<file path="src/rtl/xbar_arbiter.sv">
// rtl/xbar_arbiter.sv - round-robin arbiter sharing one crossbar A/D channel between NM masters
// Optional response watchdog (ERR state) enabled by defining XBAR_TIMEOUT_EN.
module xbar_arbiter #(
    parameter int NM             = 3,
    parameter int TIMEOUT_CYCLES = 1024
) (
    input  logic                 clk,
    input  logic                 reset_n,
    input  logic [NM-1:0]        m_a_valid,
    output logic [NM-1:0]        m_a_ready,
    input  logic [3*NM-1:0]      m_a_opcode,
    input  logic [64*NM-1:0]     m_a_address,
    input  logic [64*NM-1:0]     m_a_data,
    input  logic [8*NM-1:0]      m_a_mask,
    output logic [NM-1:0]        m_d_valid,
    input  logic [NM-1:0]        m_d_ready,
    output logic [2:0]           m_d_opcode,
    output logic [63:0]          m_d_data,
    output logic                 m_d_error,
    output logic                 s_a_valid,
    input  logic                 s_a_ready,
    output logic [2:0]           s_a_opcode,
    output logic [63:0]          s_a_address,
    output logic [63:0]          s_a_data,
    output logic [7:0]           s_a_mask,
    input  logic                 s_d_valid,
    output logic                 s_d_ready,
    input  logic [2:0]           s_d_opcode,
    input  logic [63:0]          s_d_data,
    input  logic                 s_d_error,
    output logic [NM-1:0]        grant,
    output logic                 busy
);
    localparam int PW = (NM > 1) ? $clog2(NM) : 1;

`ifdef XBAR_TIMEOUT_EN
    localparam int TW = $clog2(TIMEOUT_CYCLES) + 1;
    typedef enum logic [1:0] {IDLE, REQ, RESP, ERR} state_t;
    logic [TW-1:0] tmo_q;
`else
    typedef enum logic [1:0] {IDLE, REQ, RESP} state_t;
    logic unused_timeout;
    assign unused_timeout = (TIMEOUT_CYCLES != 0);
`endif

    state_t        state_q;
    logic [PW-1:0] rr_ptr_q;
    logic [PW-1:0] gidx_q;
    logic [NM-1:0] grant_q;
    logic          busy_q;
    logic          s_a_valid_q;
    logic [2:0]    op_q;
    logic [63:0]   addr_q;
    logic [63:0]   data_q;
    logic [7:0]    mask_q;

    logic [2:0]    op_arr   [NM];
    logic [63:0]   addr_arr [NM];
    logic [63:0]   data_arr [NM];
    logic [7:0]    mask_arr [NM];

    logic [PW-1:0] scan_idx;
    logic [PW-1:0] win_idx;
    logic          win_found;
    logic [NM-1:0] win_oh;
    logic [PW-1:0] rr_next;
    logic          resp_hs;

    for (genvar i = 0; i < NM; i++) begin : g_unpack
        assign op_arr[i]   = m_a_opcode[3*i +: 3];
        assign addr_arr[i] = m_a_address[64*i +: 64];
        assign data_arr[i] = m_a_data[64*i +: 64];
        assign mask_arr[i] = m_a_mask[8*i +: 8];
    end

    // Search upward from rr_ptr with wrap at NM-1, not at the next power of two.
    always_comb begin
        scan_idx  = '0;
        win_idx   = '0;
        win_found = 1'b0;
        for (int k = 0; k < NM; k++) begin
            scan_idx = PW'((int'(rr_ptr_q) + k) % NM);
            if (!win_found && m_a_valid[scan_idx]) begin
                win_found = 1'b1;
                win_idx   = scan_idx;
            end
        end
        win_oh = '0;
        if (win_found) win_oh[win_idx] = 1'b1;
    end

    assign rr_next = (gidx_q == PW'(NM - 1)) ? '0 : gidx_q + PW'(1);
    assign resp_hs = (state_q == RESP) && s_d_valid && m_d_ready[gidx_q];

    // Gated by reset_n so an asserted reset silences the accept immediately.
    assign m_a_ready = (state_q == IDLE && reset_n) ? win_oh : '0;

    always_comb begin
        s_d_ready  = 1'b0;
        m_d_valid  = '0;
        m_d_opcode = s_d_opcode;
        m_d_data   = s_d_data;
        m_d_error  = s_d_error;
        if (state_q == RESP) begin
            s_d_ready = m_d_ready[gidx_q];
            m_d_valid = grant_q & {NM{s_d_valid}};
        end
`ifdef XBAR_TIMEOUT_EN
        if (state_q == ERR) begin
            s_d_ready  = 1'b1;
            m_d_valid  = grant_q;
            m_d_error  = 1'b1;
            m_d_data   = '0;
            m_d_opcode = (op_q == 3'd4) ? 3'd1 : 3'd0;
        end
`endif
    end

    always_ff @(posedge clk or negedge reset_n) begin
        if (!reset_n) begin
            state_q     <= IDLE;
            rr_ptr_q    <= '0;
            gidx_q      <= '0;
            grant_q     <= '0;
            busy_q      <= 1'b0;
            s_a_valid_q <= 1'b0;
            op_q        <= '0;
            addr_q      <= '0;
            data_q      <= '0;
            mask_q      <= '0;
`ifdef XBAR_TIMEOUT_EN
            tmo_q       <= '0;
`endif
        end else begin
            case (state_q)
                IDLE: if (win_found) begin
                    op_q        <= op_arr[win_idx];
                    addr_q      <= addr_arr[win_idx];
                    data_q      <= data_arr[win_idx];
                    mask_q      <= mask_arr[win_idx];
                    gidx_q      <= win_idx;
                    grant_q     <= win_oh;
                    busy_q      <= 1'b1;
                    s_a_valid_q <= 1'b1;
                    state_q     <= REQ;
`ifdef XBAR_TIMEOUT_EN
                    tmo_q       <= '0;
`endif
                end
                REQ: begin
                    if (s_a_ready) begin
                        s_a_valid_q <= 1'b0;
                        state_q     <= RESP;
`ifdef XBAR_TIMEOUT_EN
                        tmo_q       <= '0;
                    end else if (tmo_q == TW'(TIMEOUT_CYCLES - 1)) begin
                        s_a_valid_q <= 1'b0;
                        state_q     <= ERR;
                    end else begin
                        tmo_q <= tmo_q + TW'(1);
`endif
                    end
                end
                RESP: begin
                    if (resp_hs) begin
                        state_q  <= IDLE;
                        rr_ptr_q <= rr_next;
                        grant_q  <= '0;
                        busy_q   <= 1'b0;
`ifdef XBAR_TIMEOUT_EN
                    end else if (!s_d_valid) begin
                        if (tmo_q == TW'(TIMEOUT_CYCLES - 1)) state_q <= ERR;
                        else                                  tmo_q   <= tmo_q + TW'(1);
`endif
                    end
                end
`ifdef XBAR_TIMEOUT_EN
                ERR: if (m_d_ready[gidx_q]) begin
                    state_q  <= IDLE;
                    rr_ptr_q <= rr_next;
                    grant_q  <= '0;
                    busy_q   <= 1'b0;
                end
`endif
                default: state_q <= IDLE;
            endcase
        end
    end

    assign grant       = grant_q;
    assign busy        = busy_q;
    assign s_a_valid   = s_a_valid_q;
    assign s_a_opcode  = op_q;
    assign s_a_address = addr_q;
    assign s_a_data    = data_q;
    assign s_a_mask    = mask_q;

endmodule

</file>
<file path="config.mk">
export PLATFORM = asap7
export DESIGN_NAME = xbar_arbiter
export DESIGN_NICKNAME = d
export VERILOG_FILES = /design/src/rtl/xbar_arbiter.sv
export SDC_FILE = /design/constraint.sdc
export NUM_CORES = 1
export LEC_CHECK = 0
export BUFFER_PORTS_ARGS = -buffer_cell BUFx2_ASAP7_75t_R
export CORE_AREA = 1 1 23.3 23.5
export CORNER = WC
export CTS_BUF_LIST = BUFx16f_ASAP7_75t_R
export CTS_CLUSTER_DIAMETER = 20
export DETAILED_ROUTE_END_ITERATION = 10
export DIE_AREA = 0 0 24.3 24.5
export PLACE_DENSITY_LB_ADDON = 0.3
export SLEW_MARGIN = 20
export SYNTH_ARGS = -nofsm -noshare
export SYNTH_HDL_FRONTEND = slang
export SYNTH_SLANG_ARGS = --single-unit
</file>
<file path="constraint.sdc">
# times in ps, capacitances in fF
create_clock -name clk -period 1430 [get_ports clk]
set_clock_uncertainty 15 [all_clocks]
set_input_delay 286 -clock clk [delete_from_list [all_inputs] [get_ports clk]]
set_output_delay 286 -clock clk [all_outputs]
set_load 1 [all_outputs]
</file>
# Word level (Yosys, flattened, before mapping)
# Cells that the tools add are included.
# Widths: inputs -> output; s select.
[word_totals]
in_bits = 495
register_bits = 150
[op_classes]
n_div = 3
n_lt_le_gt_ge = 7
eq_ne = 6
n_addsub = 3
n_reduce_logical = 16
muxes = 45
bitwise = 2
[op_table]
columns = ["op", "n"]
rows = [
  ["$bmux 64 s2", 2],
  ["$mux 64", 4],
  ["$mod 32x3->32 const B", 2],
  ["$mod 3x3->32 const B", 1],
  ["$mux 3", 7],
  ["$bmux 8 s2", 1],
  ["$mux 8", 2],
  ["$lt 2x3->1 const B", 5],
  ["$mux 2", 7],
  ["$mux 1", 12],
  ["$reduce_and 3->1", 3],
  ["$bmux 1 s2", 4],
  ["$bmux 3 s2", 1],
  ["$logic_and 1x1->1", 6],
  ["$ne 2x2->1 const B", 3],
  ["$pmux 2 s3", 1],
  ["$pmux 3 s2", 1],
  ["$eq 2x2->1 const B", 2],
  ["$pmux 1 s2", 2],
  ["$reduce_and 2->1", 2],
  ["$reduce_bool 2->1", 2],
  ["$add 2x1->3 const B", 1],
  ["$add 2x2->3 const B", 1],
  ["$and 3x3->3", 1],
  ["other kinds (8)", 9],
]

# Logic depth before layout (Yosys ltp)
# Gate-level depths: netlist of the first run.
[logic_depth]
depth_word = 17
ltp_mapped = 8

# Worst setup path after synthesis of the first run
# OpenSTA, ideal clock, no wires.
[synth_timing]
path_kind = "input to output"
start = "in m_a_valid[2]"
end = "out m_a_ready[0]"
path_stages = 6
setup_slack_ps = 592.6
path_buffers = 2
arrival_ps = 536.4
path_cell_list = "BUFx3 -> OR3x2 -> NAND3x2 -> AOI21x1 -> BUFx2 -> AND3x1"
[synth_between]
elab_chain_len = 15
[synth_rtl]
columns = ["item", "line", "rtl"]
rows = [
  ["from (decl)", "9", "input logic [NM-1:0] m_a_valid,"],
  ["$bmux 1 s2", "83", "if (!win_found && m_a_valid[scan_idx]) begin"],
  ["$mux 1 (implied by the code)", "83", ""],
  ["$mux 1", "83", ""],
  ["$logic_not 1->1", "83", ""],
  ["$logic_and 1x1->1", "83", ""],
  ["$mux 1", "83", ""],
  ["$logic_not 1->1", "83", ""],
  ["$logic_and 1x1->1", "83", ""],
  ["$mux 2", "83", ""],
  ["$lt 2x3->1 (implied by the code) or $ge 2x1->1 (tied branches)", "89", "if (win_found) win_oh[win_idx] = 1'b1;"],
  ["$logic_and 1x1->1 (implied by the code)", "89", ""],
  ["$mux 1 (implied by the code)", "89", ""],
  ["$demux 1 s2", "89", ""],
  ["$mux 3 *", "89", ""],
  ["$mux 3 *", "96", "assign m_a_ready = (state_q == IDLE && reset_n) ? win_oh : '0;"],
  ["to (decl)", "10", "output logic [NM-1:0] m_a_ready,"],
]
# Mark *: on every way between the ends. The rest lies on a longest branch, timed or not. The select of a mux whose other input is x is not followed.

# Worst setup path in the final report of the first run
# Same ends and word-level chain as after synthesis.

==> impl_metrics.json, run 1 <==
{
  "dp.final_hpwl_um": 3720,
  "num_vias": 13708,
  "ios": 714,
  "worstSetupEndpointType": "output pin",
  "setup_viol": 0,
  "report.final.slew_viol_count": 0,
  "start_util_pct": 28.4,
  "rows": 83,
  "power_frac_seq_pct": 29.6,
  "fin_setup_tns_ps": 0,
  "die_w_um": 24.3,
  "grt_start_max_net_pins": 76,
  "m4_length_um": 608,
  "vdd_drop_max_uv": 1260,
  "clk_latency_ps": 88,
  "drt-m2-wl_um": 1700,
  "ys_top_cells_by_count": "INVx1 (151), DFFASRHQNx1 (150), AO21x1 (148), AND2x2 (147), AND4x1 (143)",
  "numCtsBuffers": 17,
  "synth-seq-cells": 150,
  "netlist_instances": 1087,
  "cts.htree.levels": 4,
  "ys_types": 22,
  "wl_per_cell_um": 2.70,
  "ctsResizeCount": 0,
  "die-area_um2": 595,
  "postCtsSetupBuffers": 0,
  "drtAntennaViolNets": 0,
  "place.port_buffers": 577,
  "rrSetupSlack_ps": 685,
  "combPwrFrac_pct": 51.7,
  "ys_seq_area_share_pct": 40.2,
  "p_int_uw": 386,
  "stdcell_area_um2": 191,
  "crit_end": "m_a_ready[0]",
  "cts_hold_buf": 0,
  "routed_wl_um": 5010,
  "final_hold_viol_count": 0,
  "power_density_nw_per_um2": 3230,
  "fp.coreArea_um2": 499,
  "synth.avg_cell_area_um2": 0.130,
  "period_share_pct": 68.8,
  "worst-setup-path-type": "input pin to output pin",
  "gp_congestion": 0.595,
  "worst_pin_slew_ps": 284,
  "required_ps": 1129,
  "grt_first_pass_wirelength_um": 7200,
  "r2r-end": "s_a_address[2]",
  "relSlewSlack_pct": 11.1,
  "period_minus_slack_ps": 983,
  "ys_dominant_reg_cell": "DFFASRHQNx1",
  "viasPerCell": 7.39,
  "grt_pass1_vias": 12669,
  "yosysWarningCount": 1,
  "switching_share_pct": 37.2,
  "diodes": 0,
  "cp_data_arrival_time_ps": 682,
  "area_growth_pct": 35.1,
  "yosysMostFrequentCell": "INVx1",
  "cp-start-kind": "input pin",
  "synth_top_area_share_pct": 40.2,
  "holdCritPathClass": "flip-flop to flip-flop",
  "dpl_cell_area_um2": 184,
  "cap_violations": 0,
  "detail_route.iter0.violations": 390,
  "asyncSetResetFlopFracSynth_pct": 100,
  "dr.max_layer_used": "M7",
  "grt_use_total_pct": 9.82,
  "nets": 2172,
  "drc": 0,
  "leakage_uw": 1.93,
  "cts_root_buffer": "BUFx16f",
  "cts.sinks": 150,
  "p_switching_uw": 229,
  "clockBufferDepth": 2,
  "layout-drive-gt1-share_pct": 46.7,
  "timing.rr.start": "state_q[1]",
  "synth.area.top_cells": "DFFASRHQNx1 (40%), AO221x1 (14%), AND4x1 (10%)",
  "setup.worst_path.start": "m_a_valid[2]",
  "synth_area_um2": 141,
  "rr_worst_depth": 5,
  "dr.pass1.iters": 4,
  "pwr-share-clk_pct": 18.7,
  "yosysTopAreaCell": "DFFASRHQNx1",
  "timing.fmax_mhz": 1020,
  "status": "finished, final reports clean",
  "die_h_um": 24.5,
  "wl_m3_um": 2130,
  "cts_tree": "built",
  "rsz0062_at_grt": "no",
  "path_clk_slew_ps": 18,
  "gr-total-overflow": 0,
  "worstPathMaxFanout": 60
}
power groups by stage:
stage	sequential (µW)	combinational [µW]	clock [µW]
2_1_floorplan	180	232	0
3_3_place_gp	184	313	0
3_5_place_dp	184	316	0
4_1_cts	183	317	117
5_1_grt	185	336	121
6_report	183	319	115
layout make-up:
class,instances,area (µm²)
Tap cell,166,4.84
Fill cell,2511,308
Multi-Input combinational cell,607,64.0
Inverter,151,6.60
Clock buffer,17,5.45
Timing Repair Buffer,600,45.3
Tie cell,150,6.56
Clock inverter,15,1.31
Sequential cell,150,56.9
critical path: stages:
cell	delay, ps
BUFx5	74
OR3x2	91
NAND3x2	102
AOI21x1	49
AND3x1	39
BUFx2	31
flip-flops by register name, summed over array words and instances, names as in the netlist:
name and flops:
s_a_opcode 3, grant 3, s_a_data 64, gidx_q 2
s_a_address 64, rr_ptr_q 2, s_a_mask 8, busy 1
s_a_valid 1, state_q 2
logic make-up (layout without fill, tap and decap cells):
logic type      Yosys count  in the layout  synth area share, %
buf+inv                 329            783                 14.4
flops                   150            150                 40.2
compound gates          303            303                 24.8
other cells               1            150               0.0309
simple gates            304            304                 20.5
per-stage QoR:
step           setup WS (ps)  total power (µW)  hold slack (ps)  util (%)  std cells
3_5_place_dp             445               500             68.6      36.8       1822
4_1_cts                  445               617             70.5      38.2       1854
3_3_place_gp             449               497             69.6      36.7       1818
2_1_floorplan            593               413             65.0         -       1236
6_report                 447               617             70.4      38.3       1856
5_1_grt                  427               642             73.6      38.3       1856
routing by layer:
metal,GRT usage (%),vias to the layer above
M7,0,-
M6,0.786,10
M5,5.82,58
M4,4.44,503
M3,17.6,1153
M2,20.6,7128
M1,-,4856
worst min path at each step:
stage               end  depth (start not counted)  startpoint  slack (ps)
2_1_floorplan  grant[0]                          1    grant[0]          65
3_3_place_gp   grant[0]                          1    grant[0]          70
3_5_place_dp   grant[2]                          1    grant[2]          69
4_1_cts            busy                          1        busy          70
5_1_grt        grant[2]                          1    grant[2]          74
6_report           busy                          1        busy          70
cells in the final DEF (no fill, tap or decap), drive strengths merged, types with 2 or more instances in the layout:
cell / n
BUF: 617
INV: 166
DFFASRHQN: 150
TIEHI: 150
AO21: 148
AND2: 147
AND4: 143
AO221: 139
OA21: 7
AND3: 7
OAI22: 4
NAND2: 3
AOI21: 2
OAI21: 2
OR3: 2
No activity file was read; power rests on OpenSTA's default activity.
==> inputs of run 2 (changes only) <==
ABC_AREA = 1   (was default)
clock period = 980 ps   (was 1430 ps; I/O delays follow)
==> impl_metrics.json, run 2 <==
{
  "yosysTopAreaCell": "DFFASRHQNx1",
  "clk_latency_ps": 92,
  "power_frac_seq_pct": 24.1,
  "die-area_um2": 595,
  "drtAntennaViolNets": 0,
  "drc": 0,
  "place.port_buffers": 577,
  "synth_top_area_share_pct": 29.3,
  "grt_pass1_vias": 15539,
  "cts_hold_buf": 0,
  "hold_start": "s_a_valid",
  "final_hold_viol_count": 0,
  "gr-total-overflow": 0,
  "p_int_uw": 683,
  "fillers": 2687,
  "wl_per_cell_um": 2.36,
  "cts_root_buffer": "BUFx16f",
  "cp_data_arrival_time_ps": 837,
  "synth-seq-cells": 150,
  "preCtsSetupSlack_ps": 203,
  "switching_share_pct": 47.0,
  "viasPerCell": 6.63,
  "yosysWarningCount": 1,
  "diodes": 0,
  "setup_viol": 0,
  "start_util_pct": 38.9,
  "ys_types": 31,
  "vdd_drop_max_uv": 2010,
  "holdCritPathClass": "flip-flop to flip-flop",
  "worst_pin_slew_ps": 249,
  "cp-start-kind": "flip-flop",
  "layout-drive-gt1-share_pct": 28.7,
  "hold_path_end": "s_a_valid",
  "pwr-share-clk_pct": 12.5,
  "dp.final_hpwl_um": 4440,
  "rr_worst_depth": 14,
  "synth.area.top_cells": "DFFASRHQNx1 (29%), OAI21x1 (17%), NAND3x1 (12%)",
  "synth.avg_cell_area_um2": 0.116,
  "dr.pass1.iters": 4,
  "worstPathMaxFanout": 50,
  "p_switching_uw": 608,
  "cts.htree.levels": 4,
  "r2r-end": "s_a_address[20]",
  "period_share_pct": 82.0,
  "routed_wl_um": 5800,
  "postCtsSetupBuffers": 0,
  "ys_dominant_reg_cell": "DFFASRHQNx1",
  "die_w_um": 24.3,
  "layout_commonest_cell": "BUFx2",
  "ctsResizeCount": 0,
  "ys_top_cells_by_count": "INVx1 (435), OAI21x1 (285), NOR2x1 (156), DFFASRHQNx1 (150), NAND2x1 (150)",
  "slowest_stage": "DFFASRHQNx1",
  "status": "finished, final reports clean",
  "netlist_instances": 1671,
  "die_h_um": 24.5,
  "path_clk_slew_ps": 17,
  "relSlewSlack_pct": 22.1,
  "grt_first_pass_wirelength_um": 8700,
  "period_minus_slack_ps": 804,
  "ys_seq_area_share_pct": 29.3,
  "cts.sinks": 150,
  "synth_area_um2": 194,
  "required_ps": 1013,
  "power_density_nw_per_um2": 5270,
  "cap_violations": 0,
  "leakage_uw": 2.26,
  "clockBufferDepth": 2,
  "rows": 83,
  "final_util_pct": 49.2,
  "grt_start_max_net_pins": 80,
  "numCtsBuffers": 17,
  "timing.rr.start": "rr_ptr_q[0]",
  "fin_ws_ps": 176,
  "gp_congestion": 0.589,
  "whs_path_depth": 1,
  "yosysMostFrequentCell": "INVx1",
  "final_cell_mix": "BUFx2 (583), INVx1 (437), OAI21x1 (285)",
  "cts_tree": "built",
  "fin_setup_tns_ps": 0,
  "detail_route.iter0.violations": 172,
  "asyncSetResetFlopFracSynth_pct": 100,
  "nets": 2773,
  "worst-setup-path-type": "flip-flop to flip-flop",
  "area_growth_pct": 26.5,
  "report.final.slew_viol_count": 0,
  "num_vias": 16280,
  "combPwrFrac_pct": 63.4,
  "grt_use_total_pct": 11.7,
  "worstSetupEndpointType": "flip-flop",
  "crit_chain": "INVx4 -> NAND2x2 -> NAND2x1 -> NOR2x1 -> NOR2x1 -> NAND2x1 -> OAI21x1 -> BUFx5 -> BUFx16f -> BUFx16f -> BUFx5 -> OAI21x1 -> NAND2x1 -> OAI21x1",
  "timing.fmax_mhz": 1240,
  "rsz0062_at_grt": "no",
  "rrSetupSlack_ps": 176,
  "ios": 714,
  "fp.coreArea_um2": 499,
  "critPathMaxStageDelay_ps": 158
}
[run 2: metrics by stage]
step	total power (µW)	hold slack, ps	std cells	cell area [µm²]
2_1_floorplan	958	64.8	1820	200
3_3_place_gp	1100	67.6	2415	235
3_5_place_dp	1110	67.6	2417	236
4_1_cts	1280	67.5	2449	242
5_1_grt	1350	69.3	2457	245
6_report	1290	66.9	2457	245
[run 2: how the worst max path moves through the flow]
stage	start	end	slack, ps	cells past startpoint
2_1_floorplan	m_a_valid[1]	m_a_ready[1]	296	10
3_3_place_gp	m_a_valid[1]	s_a_address[63]	212	12
3_5_place_dp	m_a_valid[1]	s_a_address[63]	203	12
4_1_cts	rr_ptr_q[1]	m_a_ready[0]	181	8
5_1_grt	rr_ptr_q[0]	s_a_address[63]	150	14
6_report	rr_ptr_q[0]	s_a_address[20]	176	14
[run 2: critical path: cells and delay by family (launching register included)]
family / cells / cell delay (ps)
AOI/OAI and AO/OA: 3 / 85
buffers and inverters: 5 / 257
DFF: 1 / 158
and+or+nand+nor: 6 / 157
[run 2: cell type report]
| type | instances | area [µm²] | area share (%) |
|---|---|---|---|
| repair buffers | 616 | 48.6 | 19.8 |
| clock inverters | 15 | 0.962 | 0.393 |
| clock buffers | 17 | 5.45 | 2.22 |
| flip-flops and latches | 150 | 56.9 | 23.2 |
| inverters | 440 | 19.6 | 7.98 |
| tie cells | 150 | 6.56 | 2.68 |
| multi-input cells | 903 | 102 | 41.8 |
| well taps | 166 | 4.84 | 1.97 |
[run 2: cell families (layout without fill, tap and decap cells)]
kind of cell,after synthesis,after routing,synth area share [%]
AO/OA/AOI/OAI,435,435,26.2
AND/OR/NAND/NOR,468,468,26.7
flip-flops,150,150,29.3
buffers and inverters,617,1088,17.8
other,1,150,0.0226
[run 2: power groups by stage]
stage / clock network, µW / registers (µW) / logic (µW)
after floorplan: 0 / 301 / 657
after global placement: 0 / 312 / 790
after detailed placement: 0 / 313 / 800
after CTS: 164 / 311 / 801
after global routing: 170 / 316 / 868
final: 162 / 311 / 820
[run 2: per-layer routing]
layer | wire length (µm) | GRT usage, %
M7 | 0 | 0
M3 | 2470 | 21.0
M4 | 884 | 6.46
M6 | 31 | 0.608
M5 | 398 | 4.65
M2 | 2010 | 25.7
